<file path="src/rtl/term_char_writer_if.sv">
`default_nettype none
// ============================================================================
//  Module      : term_char_writer_if
//  Description : Bundles the receive handshake, the character-buffer write
//                port and the cursor/status outputs of term_char_writer.
//                master = byte source / buffer sink side (testbench, system),
//                slave  = term_char_writer side.
//  Signals     : rx_data[7:0], rx_valid, rx_ready       (byte stream in)
//                wr_en, wr_addr[AW-1:0], wr_data[7:0]   (buffer write out)
//                cur_x, cur_y, cur_addr [AW-1:0], busy  (cursor / status)
//  Revision    : 1.0 - initial release
// ============================================================================
interface term_char_writer_if #(
    parameter int AW = 13
);
    logic [7:0]    rx_data;
    logic          rx_valid;
    logic          rx_ready;
    logic          wr_en;
    logic [AW-1:0] wr_addr;
    logic [7:0]    wr_data;
    logic [AW-1:0] cur_x;
    logic [AW-1:0] cur_y;
    logic [AW-1:0] cur_addr;
    logic          busy;

    modport master (
        output rx_data, rx_valid,
        input  rx_ready, wr_en, wr_addr, wr_data, cur_x, cur_y, cur_addr, busy
    );

    modport slave (
        input  rx_data, rx_valid,
        output rx_ready, wr_en, wr_addr, wr_data, cur_x, cur_y, cur_addr, busy
    );
endinterface
`default_nettype wire

</file>
<file path="src/rtl/term_char_writer.sv">
`default_nettype none
// ============================================================================
//  Module      : term_char_writer
//  Description : Terminal front-end between a uart_rx byte stream and a
//                vga_ascii character buffer. Decodes printable and control
//                bytes plus ANSI CSI sequences (ESC [ ...), tracks a cursor
//                and issues single-cycle buffer writes. Includes backspace,
//                home and a hardware clear-screen sweep that back-pressures rx.
//  Ports       : clk, rst (async, active-high)
//                bus (term_char_writer_if.slave): rx_data/rx_valid/rx_ready,
//                wr_en/wr_addr/wr_data, cur_x/cur_y/cur_addr, busy
//  Options     : TERM_CSI_COUNT_EN - decimal CSI argument (repeat count for
//                A/B/C/D, selector for J). Undefined: single steps, J clears.
//  Revision    : 1.0 - initial release
// ============================================================================
module term_char_writer #(
    parameter int COLS    = 80,
    parameter int ROWS    = 60,
    parameter int AW      = 13,
    parameter int CNT_MAX = 99
) (
    input  wire logic          clk,
    input  wire logic          rst,
    term_char_writer_if.slave  bus
);
    localparam logic [1:0] c_IDLE  = 2'd0;
    localparam logic [1:0] c_ESC   = 2'd1;
    localparam logic [1:0] c_CSI   = 2'd2;
    localparam logic [1:0] c_CLEAR = 2'd3;

    localparam int            c_AW1    = AW + 1;
    localparam logic [AW:0]   c_COLS_W = c_AW1'(COLS);
    localparam logic [AW:0]   c_ROWS_W = c_AW1'(ROWS);
    localparam logic [AW-1:0] c_COLS_A = AW'(COLS);
    localparam logic [AW-1:0] c_X_LAST = AW'(COLS - 1);
    localparam logic [AW-1:0] c_Y_LAST = AW'(ROWS - 1);
    localparam logic [AW-1:0] c_A_LAST = AW'(COLS * ROWS - 1);

    generate
        if ((COLS * ROWS > (2 ** AW)) || (CNT_MAX < 1)) begin : g_param_check
            $error("term_char_writer: COLS*ROWS must fit in AW bits and CNT_MAX >= 1");
        end
    endgenerate

    logic [1:0]    r_state;
    logic [AW-1:0] r_x, r_y, r_addr, r_clr;
    logic          r_wr_en;
    logic [AW-1:0] r_wr_addr;
    logic [7:0]    r_wr_data;

    logic [1:0]    w_nstate;
    logic [AW-1:0] w_nx, w_ny;
    logic          w_print;
    logic          w_accept;
    logic          w_j_ok;
    logic [AW:0]   w_step_x, w_step_y;
    logic [AW:0]   w_x_ext, w_y_ext;
    logic [AW:0]   w_right, w_left, w_down, w_up;

    assign w_accept = bus.rx_valid && (r_state != c_CLEAR);

`ifdef TERM_CSI_COUNT_EN
    // Accumulator is 4 bits wider than the argument so arg*10+9 never wraps
    // before the saturation compare.
    localparam int c_AGW = $clog2(CNT_MAX + 1);
    localparam int c_ACW = c_AGW + 4;

    logic [c_AGW-1:0] r_arg;
    logic [c_ACW-1:0] w_arg_ext, w_arg_acc;
    logic [c_AGW-1:0] w_arg_sat, w_arg_n;
    logic             w_csi_start, w_is_digit;

    assign w_csi_start = (r_state == c_ESC) && w_accept && (bus.rx_data == 8'h5B);
    assign w_is_digit  = (r_state == c_CSI) && w_accept &&
                         (bus.rx_data >= 8'h30) && (bus.rx_data <= 8'h39);
    assign w_arg_ext   = {4'b0000, r_arg};
    assign w_arg_acc   = (w_arg_ext << 3) + (w_arg_ext << 1) +
                         {{(c_ACW-4){1'b0}}, bus.rx_data[3:0]};
    assign w_arg_sat   = (w_arg_acc > c_ACW'(CNT_MAX)) ? c_AGW'(CNT_MAX) : w_arg_acc[c_AGW-1:0];
    // Absent or zero argument means one step.
    assign w_arg_n     = (r_arg == '0) ? c_AGW'(1) : r_arg;
    assign w_step_x    = c_AW1'(w_arg_n) % c_COLS_W;
    assign w_step_y    = c_AW1'(w_arg_n) % c_ROWS_W;
    assign w_j_ok      = (r_arg == '0) || (r_arg == c_AGW'(2));

    always_ff @(posedge clk or posedge rst) begin
        if (rst) begin
            r_arg <= '0;
        end else if (w_csi_start) begin
            r_arg <= '0;
        end else if (w_is_digit) begin
            r_arg <= w_arg_sat;
        end
    end
`else
    assign w_step_x = c_AW1'(1);
    assign w_step_y = c_AW1'(1);
    assign w_j_ok   = 1'b1;
`endif

    // Steps are already reduced below COLS/ROWS, so one conditional
    // add/subtract of the modulus wraps correctly.
    assign w_x_ext = {1'b0, r_x};
    assign w_y_ext = {1'b0, r_y};
    assign w_right = (w_x_ext + w_step_x >= c_COLS_W) ? w_x_ext + w_step_x - c_COLS_W
                                                     : w_x_ext + w_step_x;
    assign w_left  = (w_x_ext >= w_step_x) ? w_x_ext - w_step_x
                                           : w_x_ext + c_COLS_W - w_step_x;
    assign w_down  = (w_y_ext + w_step_y >= c_ROWS_W) ? w_y_ext + w_step_y - c_ROWS_W
                                                     : w_y_ext + w_step_y;
    assign w_up    = (w_y_ext >= w_step_y) ? w_y_ext - w_step_y
                                           : w_y_ext + c_ROWS_W - w_step_y;

    always_comb begin
        w_nstate = r_state;
        w_nx     = r_x;
        w_ny     = r_y;
        w_print  = 1'b0;
        case (r_state)
            c_IDLE: begin
                if (w_accept) begin
                    if ((bus.rx_data >= 8'h20) && (bus.rx_data <= 8'h7E)) begin
                        w_print = 1'b1;
                        if (r_x == c_X_LAST) begin
                            w_nx = '0;
                            w_ny = (r_y == c_Y_LAST) ? '0 : r_y + 1'b1;
                        end else begin
                            w_nx = r_x + 1'b1;
                        end
                    end else if (bus.rx_data == 8'h0D) begin
                        w_nx = '0;
                    end else if (bus.rx_data == 8'h0A) begin
                        w_ny = (r_y == c_Y_LAST) ? '0 : r_y + 1'b1;
                    end else if (bus.rx_data == 8'h08) begin
                        w_nx = (r_x == '0) ? '0 : r_x - 1'b1;
                    end else if (bus.rx_data == 8'h1B) begin
                        w_nstate = c_ESC;
                    end
                end
            end
            c_ESC: begin
                if (w_accept) begin
                    w_nstate = (bus.rx_data == 8'h5B) ? c_CSI : c_IDLE;
                end
            end
            c_CSI: begin
                if (w_accept) begin
                    if ((bus.rx_data < 8'h20) || (bus.rx_data >= 8'h7F)) begin
                        w_nstate = c_IDLE;
                    end else if (bus.rx_data >= 8'h40) begin
                        w_nstate = c_IDLE;
                        case (bus.rx_data)
                            8'h41:   w_ny = w_up[AW-1:0];
                            8'h42:   w_ny = w_down[AW-1:0];
                            8'h43:   w_nx = w_right[AW-1:0];
                            8'h44:   w_nx = w_left[AW-1:0];
                            8'h48: begin
                                w_nx = '0;
                                w_ny = '0;
                            end
                            8'h4A: begin
                                if (w_j_ok) begin
                                    w_nstate = c_CLEAR;
                                end
                            end
                            default: ;
                        endcase
                    end
                end
            end
            c_CLEAR: begin
                if (r_clr == c_A_LAST) begin
                    w_nstate = c_IDLE;
                    w_nx     = '0;
                    w_ny     = '0;
                end
            end
            default: w_nstate = c_IDLE;
        endcase
    end

    always_ff @(posedge clk or posedge rst) begin
        if (rst) begin
            r_state   <= c_IDLE;
            r_x       <= '0;
            r_y       <= '0;
            r_addr    <= '0;
            r_clr     <= '0;
            r_wr_en   <= 1'b0;
            r_wr_addr <= '0;
            r_wr_data <= '0;
        end else begin
            r_state <= w_nstate;
            r_x     <= w_nx;
            r_y     <= w_ny;
            r_addr  <= w_ny * c_COLS_A + w_nx;
            r_clr   <= ((r_state == c_CLEAR) && (r_clr != c_A_LAST)) ? r_clr + 1'b1 : '0;
            r_wr_en <= w_print || (r_state == c_CLEAR);
            // Write port holds its last address/data when idle.
            if (w_print) begin
                r_wr_addr <= r_addr;
                r_wr_data <= bus.rx_data;
            end else if (r_state == c_CLEAR) begin
                r_wr_addr <= r_clr;
                r_wr_data <= 8'h20;
            end
        end
    end

    assign bus.rx_ready = (r_state != c_CLEAR);
    assign bus.busy     = (r_state == c_CLEAR);
    assign bus.wr_en    = r_wr_en;
    assign bus.wr_addr  = r_wr_addr;
    assign bus.wr_data  = r_wr_data;
    assign bus.cur_x    = r_x;
    assign bus.cur_y    = r_y;
    assign bus.cur_addr = r_addr;
endmodule
`default_nettype wire

</file>
<file path="src/flat_wrapper.sv">
// flat-port wrapper written by rule: the top's interface ports become plain ports
module term_char_writer_flat 
#(
    parameter int COLS    = 80,
    parameter int ROWS    = 60,
    parameter int AW      = 13,
    parameter int CNT_MAX = 99
)
  (clk, rst, bus_rx_data, bus_rx_valid, bus_rx_ready, bus_wr_en, bus_wr_addr, bus_wr_data, bus_cur_x, bus_cur_y, bus_cur_addr, bus_busy);
  term_char_writer_if #(.AW(AW)) bus_i ();
  input  wire logic clk;
  input  wire logic rst;
  input wire logic [$bits(bus_i.rx_data)-1:0] bus_rx_data;
  input wire logic [$bits(bus_i.rx_valid)-1:0] bus_rx_valid;
  output wire logic [$bits(bus_i.rx_ready)-1:0] bus_rx_ready;
  output wire logic [$bits(bus_i.wr_en)-1:0] bus_wr_en;
  output wire logic [$bits(bus_i.wr_addr)-1:0] bus_wr_addr;
  output wire logic [$bits(bus_i.wr_data)-1:0] bus_wr_data;
  output wire logic [$bits(bus_i.cur_x)-1:0] bus_cur_x;
  output wire logic [$bits(bus_i.cur_y)-1:0] bus_cur_y;
  output wire logic [$bits(bus_i.cur_addr)-1:0] bus_cur_addr;
  output wire logic [$bits(bus_i.busy)-1:0] bus_busy;
  assign bus_i.rx_data = bus_rx_data;
  assign bus_i.rx_valid = bus_rx_valid;
  assign bus_rx_ready = bus_i.rx_ready;
  assign bus_wr_en = bus_i.wr_en;
  assign bus_wr_addr = bus_i.wr_addr;
  assign bus_wr_data = bus_i.wr_data;
  assign bus_cur_x = bus_i.cur_x;
  assign bus_cur_y = bus_i.cur_y;
  assign bus_cur_addr = bus_i.cur_addr;
  assign bus_busy = bus_i.busy;
  term_char_writer #(.COLS(COLS), .ROWS(ROWS), .AW(AW), .CNT_MAX(CNT_MAX)) u_core (.clk(clk), .rst(rst), .bus(bus_i));
endmodule
</file>
<file path="config.mk">
export PLATFORM = ihp-sg13g2
export DESIGN_NAME = term_char_writer_flat
export DESIGN_NICKNAME = d
export VERILOG_FILES = /design/src/rtl/term_char_writer_if.sv /design/src/rtl/term_char_writer.sv /design/src/flat_wrapper.sv
export SDC_FILE = /design/constraint.sdc
export NUM_CORES = 1
export LEC_CHECK = 0
export BUFFER_PORTS_ARGS = -buffer_cell sg13g2_buf_1
export CAP_MARGIN = 0
export CORE_UTILIZATION = 60
export DETAILED_ROUTE_END_ITERATION = 16
export PLACE_DENSITY = 0.81
export SLEW_MARGIN = 20
export SYNTH_ARGS = -nofsm -noshare
export SYNTH_HDL_FRONTEND = slang
export SYNTH_SLANG_ARGS = --single-unit
</file>
<file path="constraint.sdc">
create_clock -name clk -period 6.2 [get_ports clk]
set_input_delay 0.62 -clock clk [delete_from_list [all_inputs] [get_ports clk]]
set_output_delay 0.62 -clock clk [all_outputs]
set_load 0.1 [all_outputs]
</file>
==> reports/summary.md, run 1 <==
### Power and ir drop
• Clk network pwr share: 15.9%
• net switching power figure: 0.928 mW
• power density over the cells: 181 nW/µm²
• switching share of power: 43.6%
• Flop pwr share: 38.0%
• leakage power total: 446 nW
• Int Power: 1.20 mW
• part of the power in combinational logic: 46.2%
• maximum vdd drop: 2390 µV

### Die
• Die Ht: 172 µm
• initial standard-cell utilization of the core: 62.6%
• num tapcells: 0
• die width: 172 µm
• die area: 29700 µm²
• area inside the core boundary: 18100 µm²
• number of top-level pins: 74
• std cell rows: 35

### Clock network
• cell chosen for the clock root: sg13g2_buf_4
• buffer levels on the longest clock path: 2
• clock buffers created by TritonCTS: 17
• cts-stage hold buffer count: 0
• number of buffers inserted to repair setup after CTS: 0
• clock tree from TritonCTS: built
• maximum level of the CTS H-tree: 4
• clock transition at the registers of the reported paths: 0.03 ns
• Sink Count: 71
• number of resized instances in the post-cts repair step: 0
• worst skew pair latency: 0.33 ns

### Setup path
• CP Capture Type: flip-flop
• reg-to-reg slack, setup: 2.92 ns
• buffering stage count on the worst path with inverters included: 4
• start of the worst register-to-register path: u_core.bus.cur_x[8]$_DFF_PP0_
• Worst path depth: 17
• required time of the worst setup path: 6.40 ns
• cell with the largest stage delay on the worst path: sg13g2_nand4_1
• Worst Path Max Fanout: 8
• Register-to-Register Path Depth: 17
• destination of the worst register-to-register timing path: u_core.bus.cur_addr[11]$_DFF_PP0_
• type of the setup path with the least slack: primary input to flip-flop
• category of cells accounting for the largest share of critical-path delay: compound AO/OA/AOI/OAI gates
• data arrival time of the critical path: 3.64 ns
• ordered cell list for the critical path: buf_1 -> inv_1 -> a221oi_1 -> buf_1 -> or4_1 -> nand4_1 -> o21ai_1 -> a22oi_1 -> nand2b_1 -> a221oi_1 -> a221oi_1 -> buf_1 -> and3_1 -> nor4_2 -> and2_1 -> a21o_1 -> xnor2_1
• element type at the critical path start: primary input
• peak per-stage delay on the critical path: 0.33 ns

### Timing
• Final Cycle Share: 55.4%
• clock period minus final worst setup slack: 3.44 ns
• number of max-fanout violations in the final report: 1
• clk_skew: 0.00603 ns
• headroom to the max-slew limit: 81.5%
• pin slew with the least headroom to its limit: 0.465 ns
• final worst-path setup slack: 2.76 ns
• setup repair after global routing missed its margin: false
• count of endpoints failing setup in the final report: 0
• final count of pins violating max slew: 0
• highest achievable clock rate: 291 MHz
• summed negative setup slack over all endpoints: 0 ns
• total count of hold-check failures in the final report: 0

### Worst hold path
• WHS Endpoint: u_core.bus.wr_data[2]$_DFFE_PP0P_
• Tightest Hold Check Type: flip-flop to flip-flop
• Hold Crit Start: u_core.bus.wr_data[2]$_DFFE_PP0P_
• Worst Hold Depth: 2

### Yosys
• most frequent cell after synthesis: sg13g2_o21ai_1
• Syn Area/Cell: 13.1 µm²
• Post-Synthesis Net Count: 877
• most frequent cells after synthesis: 90 x sg13g2_o21ai_1, 74 x sg13g2_nor2_1, 71 x sg13g2_dfrbpq_1, 67 x sg13g2_nand2_1, 55 x sg13g2_buf_1
• number of warnings reported in the yosys synthesis log: 1
• post-synthesis cell count: 866
• biggest area consumer among synthesized cells: sg13g2_dfrbpq_1
• Seq/Total Area, Yosys: 30.7%
• cell types with the largest area share after synthesis: sg13g2_dfrbpq_1 31%, sg13g2_o21ai_1 7.2%, sg13g2_nor2_1 4.7%, sg13g2_nand2_1 4.3%, sg13g2_xnor2_1 4.1%
• Top FF cell, synth: sg13g2_dfrbpq_1
• register bit total from synthesis: 71
• Netlist cell types: 39
• share of the synthesized area in the top cell type: 30.7%
• Netlist Area Pre-Place: 11300 µm²

### Drt
• final routed wire length divided by cell count: 27.4 µm
• remaining antenna violation count after routing: 0
• DR iter-0 viols: 584
• vias post-DR: 6600
• Pre-antenna DRT Iters: 4
• vias per std cell: 7.14
• Routed Wire Length: 25.3 mm
• DRC errors left: 0

### Finish
• area used by sequential logic in the layout: 3480 µm²
• final standard cell utilization of the core: 64.9%
• # diodes: 0
• share of final-layout standard cells stronger than drive strength 1: 4.86%
• fill cell count: 972
• nets@finish: 929
• synthesis-to-layout area growth: 3.68%
• Multi-input gate area: 6580 µm²

### Global routing
• largest net degree at the start of global routing: 17
• antenna violations before repair: 0
• GRT Overall Usage: 11.4%
• wire length of the first global-routing pass: 39.8 mm
• GR Overflow Total: 0
• number of global-route vias before repair: 6236

### Placed design
• Final Wtd Congestion: 0.532
• port buffer count: 72
• worst slack after detailed placement: 2.52 ns
• dpl hpwl: 20.2 mm

### Status
• result of the run: finished, violations left
• violated checks: max-fanout violations

### Flow run
• number of max-cap violations: 0

worst max-delay path by stage:
stage                   startpoint                                end
detailed placement  bus_rx_data[5]  u_core.bus.cur_addr[11]$_DFF_PP0_
CTS                 bus_rx_data[5]  u_core.bus.cur_addr[11]$_DFF_PP0_
global route        bus_rx_data[5]  u_core.bus.cur_addr[11]$_DFF_PP0_
global placement    bus_rx_data[5]  u_core.bus.cur_addr[11]$_DFF_PP0_
floorplan           bus_rx_data[2]  u_core.bus.cur_addr[11]$_DFF_PP0_
finish              bus_rx_data[5]  u_core.bus.cur_addr[11]$_DFF_PP0_
power by group through the flow:
stage | clock network (mW) | registers (mW) | logic [mW]
after floorplan | 0 | 1.09 | 0.548
after CTS | 0.344 | 0.808 | 0.973
after detailed placement | 0 | 0.813 | 0.970
final | 0.338 | 0.809 | 0.983
after global routing | 0.364 | 0.817 | 1.05
after global placement | 0 | 0.811 | 0.951
cell usage in the layout, fill, tap and decap left out, drive strengths merged, types with 5 or more instances in the layout:
| cell type | n |
|---|---|
| nor2 | 78 |
| and4 | 12 |
| xnor2 | 32 |
| a22oi | 40 |
| nor4 | 20 |
| and3 | 10 |
| nand3 | 37 |
| buf | 146 |
| nor2b | 17 |
| xor2 | 11 |
| inv | 62 |
| nand3b | 12 |
| nand2 | 67 |
| a21o | 16 |
| o21ai | 90 |
| nand2b | 24 |
| a221oi | 21 |
| nor3 | 25 |
| and2 | 34 |
| mux2 | 7 |
| dfrbpq | 71 |
| or4 | 5 |
| or3 | 5 |
| or2 | 14 |
| nand4 | 22 |
| a21oi | 45 |
logic make-up after synthesis:
| family | synth area share [%] |
|---|---|
| compound gates | 19.2 |
| xor+xnor | 5.51 |
| buf+inv | 11.2 |
| flops | 30.7 |
| mux | 1.46 |
| other cells | 0.0641 |
| simple gates | 31.9 |
registers in the layout (all words and copies together), names as in the netlist:
register,flops
u_core.bus.cur_addr,9
u_core.r_clr,13
u_core.r_state,2
u_core.bus.wr_data,7
u_core.bus.cur_y,13
u_core.bus.cur_x,13
u_core.bus.wr_en,1
u_core.bus.wr_addr,13
through the flow:
step	hold slack, ns	cell area, µm²	total power, mW	cells
finish	0.286	11700	2.13	925
global route	0.312	11700	2.23	925
CTS	0.288	11700	2.12	925
detailed placement	0.279	11300	1.78	899
global placement	0.277	11300	1.76	899
floorplan	0.313	11300	1.64	866
routing by layer:
metal	wire length, µm	GRT usage, %	share of wire (%)
Metal5	44	0	0.17
Metal3	11400	18.3	45
Metal2	11900	27.9	47
Metal4	2050	0.627	8.1
tightest hold or removal path: cells and delay by family (launching register included):
family	cells	cell delay [ns]
AO/OA/AOI/OAI	1	0.04
flip-flops	1	0.18
AND/OR/NAND/NOR	1	0.04
layout make-up:
type                    count  area share, %
clock buffers              17           3.34
clock inverters             9          0.417
inverters                  53           2.61
multi-input cells         645           56.0
flip-flops and latches     71           29.6
tie cells                   1         0.0618
repair buffers            129           7.97
No activity file was read; power rests on OpenSTA's default activity.
==> run 2, diff against run 1 <==
- clock period: 6.2 -> 3.4 ns (I/O delays scaled with it)
==> reports/summary.md, run 2 (synthesis gave the netlist of run 1 again) <==
### Timing
• summed negative setup slack over all endpoints: 0 ns
• Final Cycle Share: 92.3%
• highest achievable clock rate: 319 MHz
• number of max-fanout violations in the final report: 1
• pin slew with the least headroom to its limit: 0.452 ns
• clock period minus final worst setup slack: 3.14 ns
• count of endpoints failing setup in the final report: 0
• tightest hold margin: 0.240 ns
• setup repair after global routing missed its margin: false
• final count of pins violating max slew: 0
• headroom to the max-slew limit: 82.0%
• clk_skew: 0.00530 ns
• total count of hold-check failures in the final report: 0

### Drt
• vias post-DR: 6681
• final routed wire length divided by cell count: 27.2 µm
• Routed Wire Length: 25.5 mm
• routed length on Metal3: 11.4 mm
• top routing layer used: Metal5
• DRC errors left: 0
• remaining antenna violation count after routing: 0
• vias per std cell: 7.13
• Pre-antenna DRT Iters: 5
• Metal2 Routed Length: 12.2 mm
• DR iter-0 viols: 572
• routed length on Metal4: 1.89 mm

### Power and ir drop
• maximum vdd drop: 4330 µV
• power density over the cells: 328 nW/µm²
• leakage power total: 437 nW

### Die
• die area: 29700 µm²
• Die Ht: 172 µm
• number of top-level pins: 74
• area inside the core boundary: 18100 µm²
• num tapcells: 0
• die width: 172 µm
• std cell rows: 35
• initial standard-cell utilization of the core: 62.6%

### Finish
• nets@finish: 941
• synthesis-to-layout area growth: 4.58%
• most frequent cells in the layout: 139 x sg13g2_buf_1, 90 x sg13g2_o21ai_1, 74 x sg13g2_nor2_1
• Multi-input gate area: 6580 µm²
• # diodes: 0
• fill cell count: 993
• share of final-layout standard cells stronger than drive strength 1: 5.02%
• area used by sequential logic in the layout: 3480 µm²
• commonest non-fill, non-tap cell in the layout: sg13g2_buf_1
• Post-Layout Inst Area: 11800 µm²
• Post-Layout Cell Count: 937
• final standard cell utilization of the core: 65.5%

### Setup path
• ordered cell list for the critical path: nor2b_1 -> nand4_1 -> o21ai_1 -> and4_1 -> nor2_1 -> nor4_2 -> nand2_1 -> a221oi_1 -> a221oi_1 -> buf_1 -> nand3_1 -> and4_1 -> and2_1 -> a21o_1 -> xnor2_1
• type of the setup path with the least slack: flip-flop to flip-flop
• required time of the worst setup path: 3.60 ns
• Worst path depth: 15
• cell with the largest stage delay on the worst path: sg13g2_o21ai_1
• capture point of the critical path: u_core.bus.cur_addr[11]$_DFF_PP0_
• start of the worst register-to-register path: u_core.r_clr[9]$_DFF_PP0_
• Register-to-Register Path Depth: 15
• data arrival time of the critical path: 3.34 ns
• buffering stage count on the worst path with inverters included: 1
• peak per-stage delay on the critical path: 0.36 ns
• CP Capture Type: flip-flop
• category of cells accounting for the largest share of critical-path delay: simple AND/OR/NAND/NOR gates
• first element of the critical path: u_core.r_clr[9]$_DFF_PP0_
• reg-to-reg slack, setup: 0.26 ns
• Worst Path Max Fanout: 7
• element type at the critical path start: flip-flop
• destination of the worst register-to-register timing path: u_core.bus.cur_addr[11]$_DFF_PP0_

### Status
• result of the run: finished, violations left
• violated checks: max-fanout violations

### Placed design
• instance count after placement with tap cells included: 907
• Final Wtd Congestion: 0.509
• port buffer count: 72
• dpl hpwl: 20.3 mm
• standard cell area after detailed placement: 11400 µm²

### Clock network
• worst skew pair latency: 0.33 ns
• Sink Count: 71
• maximum level of the CTS H-tree: 4
• cell chosen for the clock root: sg13g2_buf_4
• clock tree from TritonCTS: built
• number of resized instances in the post-cts repair step: 0
• buffer levels on the longest clock path: 2
• clock transition at the registers of the reported paths: 0.03 ns
• clock buffers created by TritonCTS: 17

### Global routing
• antenna violations before repair: 0
• GRT Overall Usage: 11.6%
• number of global-route vias before repair: 6308
• wire length of the first global-routing pass: 40.5 mm
• GR Overflow Total: 0
• largest net degree at the start of global routing: 17

### Worst hold path
• Tightest Hold Check Type: primary input to flip-flop

### Flow run
• number of max-cap violations: 0

run 2: cell types whose count changed in the layout (fill, tap and decap cells not counted):
cell | previous run | this run
sg13g2_buf_4 | 1 | 3
sg13g2_buf_1 | 129 | 139
run 2: layout make-up:
| cell class | count | area share, % |
|---|---|---|
| Clock buffer | 17 | 3.31 |
| Sequential cell | 71 | 29.4 |
| Tie cell | 1 | 0.0612 |
| Inverter | 53 | 2.59 |
| Multi-Input combinational cell | 645 | 55.5 |
| Clock inverter | 9 | 0.413 |
| Timing Repair Buffer | 141 | 8.76 |
run 2: repair_timing:
action | in CTS | in global routing
hold buffers | 0 | 0
endpoints found under the setup margin | 0 | 2
setup buffers | 0 | 4
run 2: worst min path at each step:
stage          depth (start not counted)                           endpoint  slack, ns                              start
5_1_grt                                3  u_core.bus.wr_data[0]$_DFFE_PP0P_       0.23                     bus_rx_data[0]
3_3_place_gp                           2  u_core.bus.wr_data[2]$_DFFE_PP0P_       0.28  u_core.bus.wr_data[2]$_DFFE_PP0P_
6_report                               3  u_core.bus.wr_data[0]$_DFFE_PP0P_       0.24                     bus_rx_data[0]
3_5_place_dp                           2  u_core.bus.wr_data[0]$_DFFE_PP0P_       0.28  u_core.bus.wr_data[0]$_DFFE_PP0P_
4_1_cts                                3  u_core.bus.wr_data[0]$_DFFE_PP0P_       0.22                     bus_rx_data[0]
2_1_floorplan                          2          u_core.r_clr[0]$_DFF_PP0_       0.31          u_core.r_clr[0]$_DFF_PP0_
run 2: per-stage QoR:
| step | worst slack, ns | power (mW) |
|---|---|---|
| floorplan | 0.484 | 2.99 |
| CTS | 0.287 | 3.88 |
| detailed placement | 0.171 | 3.26 |
| finish | 0.263 | 3.89 |
| global placement | 0.308 | 3.22 |
| global route | 0.0694 | 4.07 |
run 2: power by group:
part | internal (mW) | total [mW] | switching [mW]
clock | 0.362 | 0.613 | 0.251
sequential | 1.37 | 1.47 | 0.101
combinational | 0.460 | 1.80 | 1.34
run 2: layer usage:
metal   up-vias  global-route usage, %
Metal5        -                      0
Metal4        9                  0.275
Metal3      406                   18.6
Metal2     3068                   28.5
Metal1     3198                      -
run 2: worst register-to-register path: cells and delay by family (launching register included):
family	cells	stage delay (ns)
DFF	1	0.25
and+or+nand+nor	9	1.61
AOI/OAI and AO/OA	4	0.88
buffers and inverters	1	0.17
xor gates and xnor gates	1	0.09
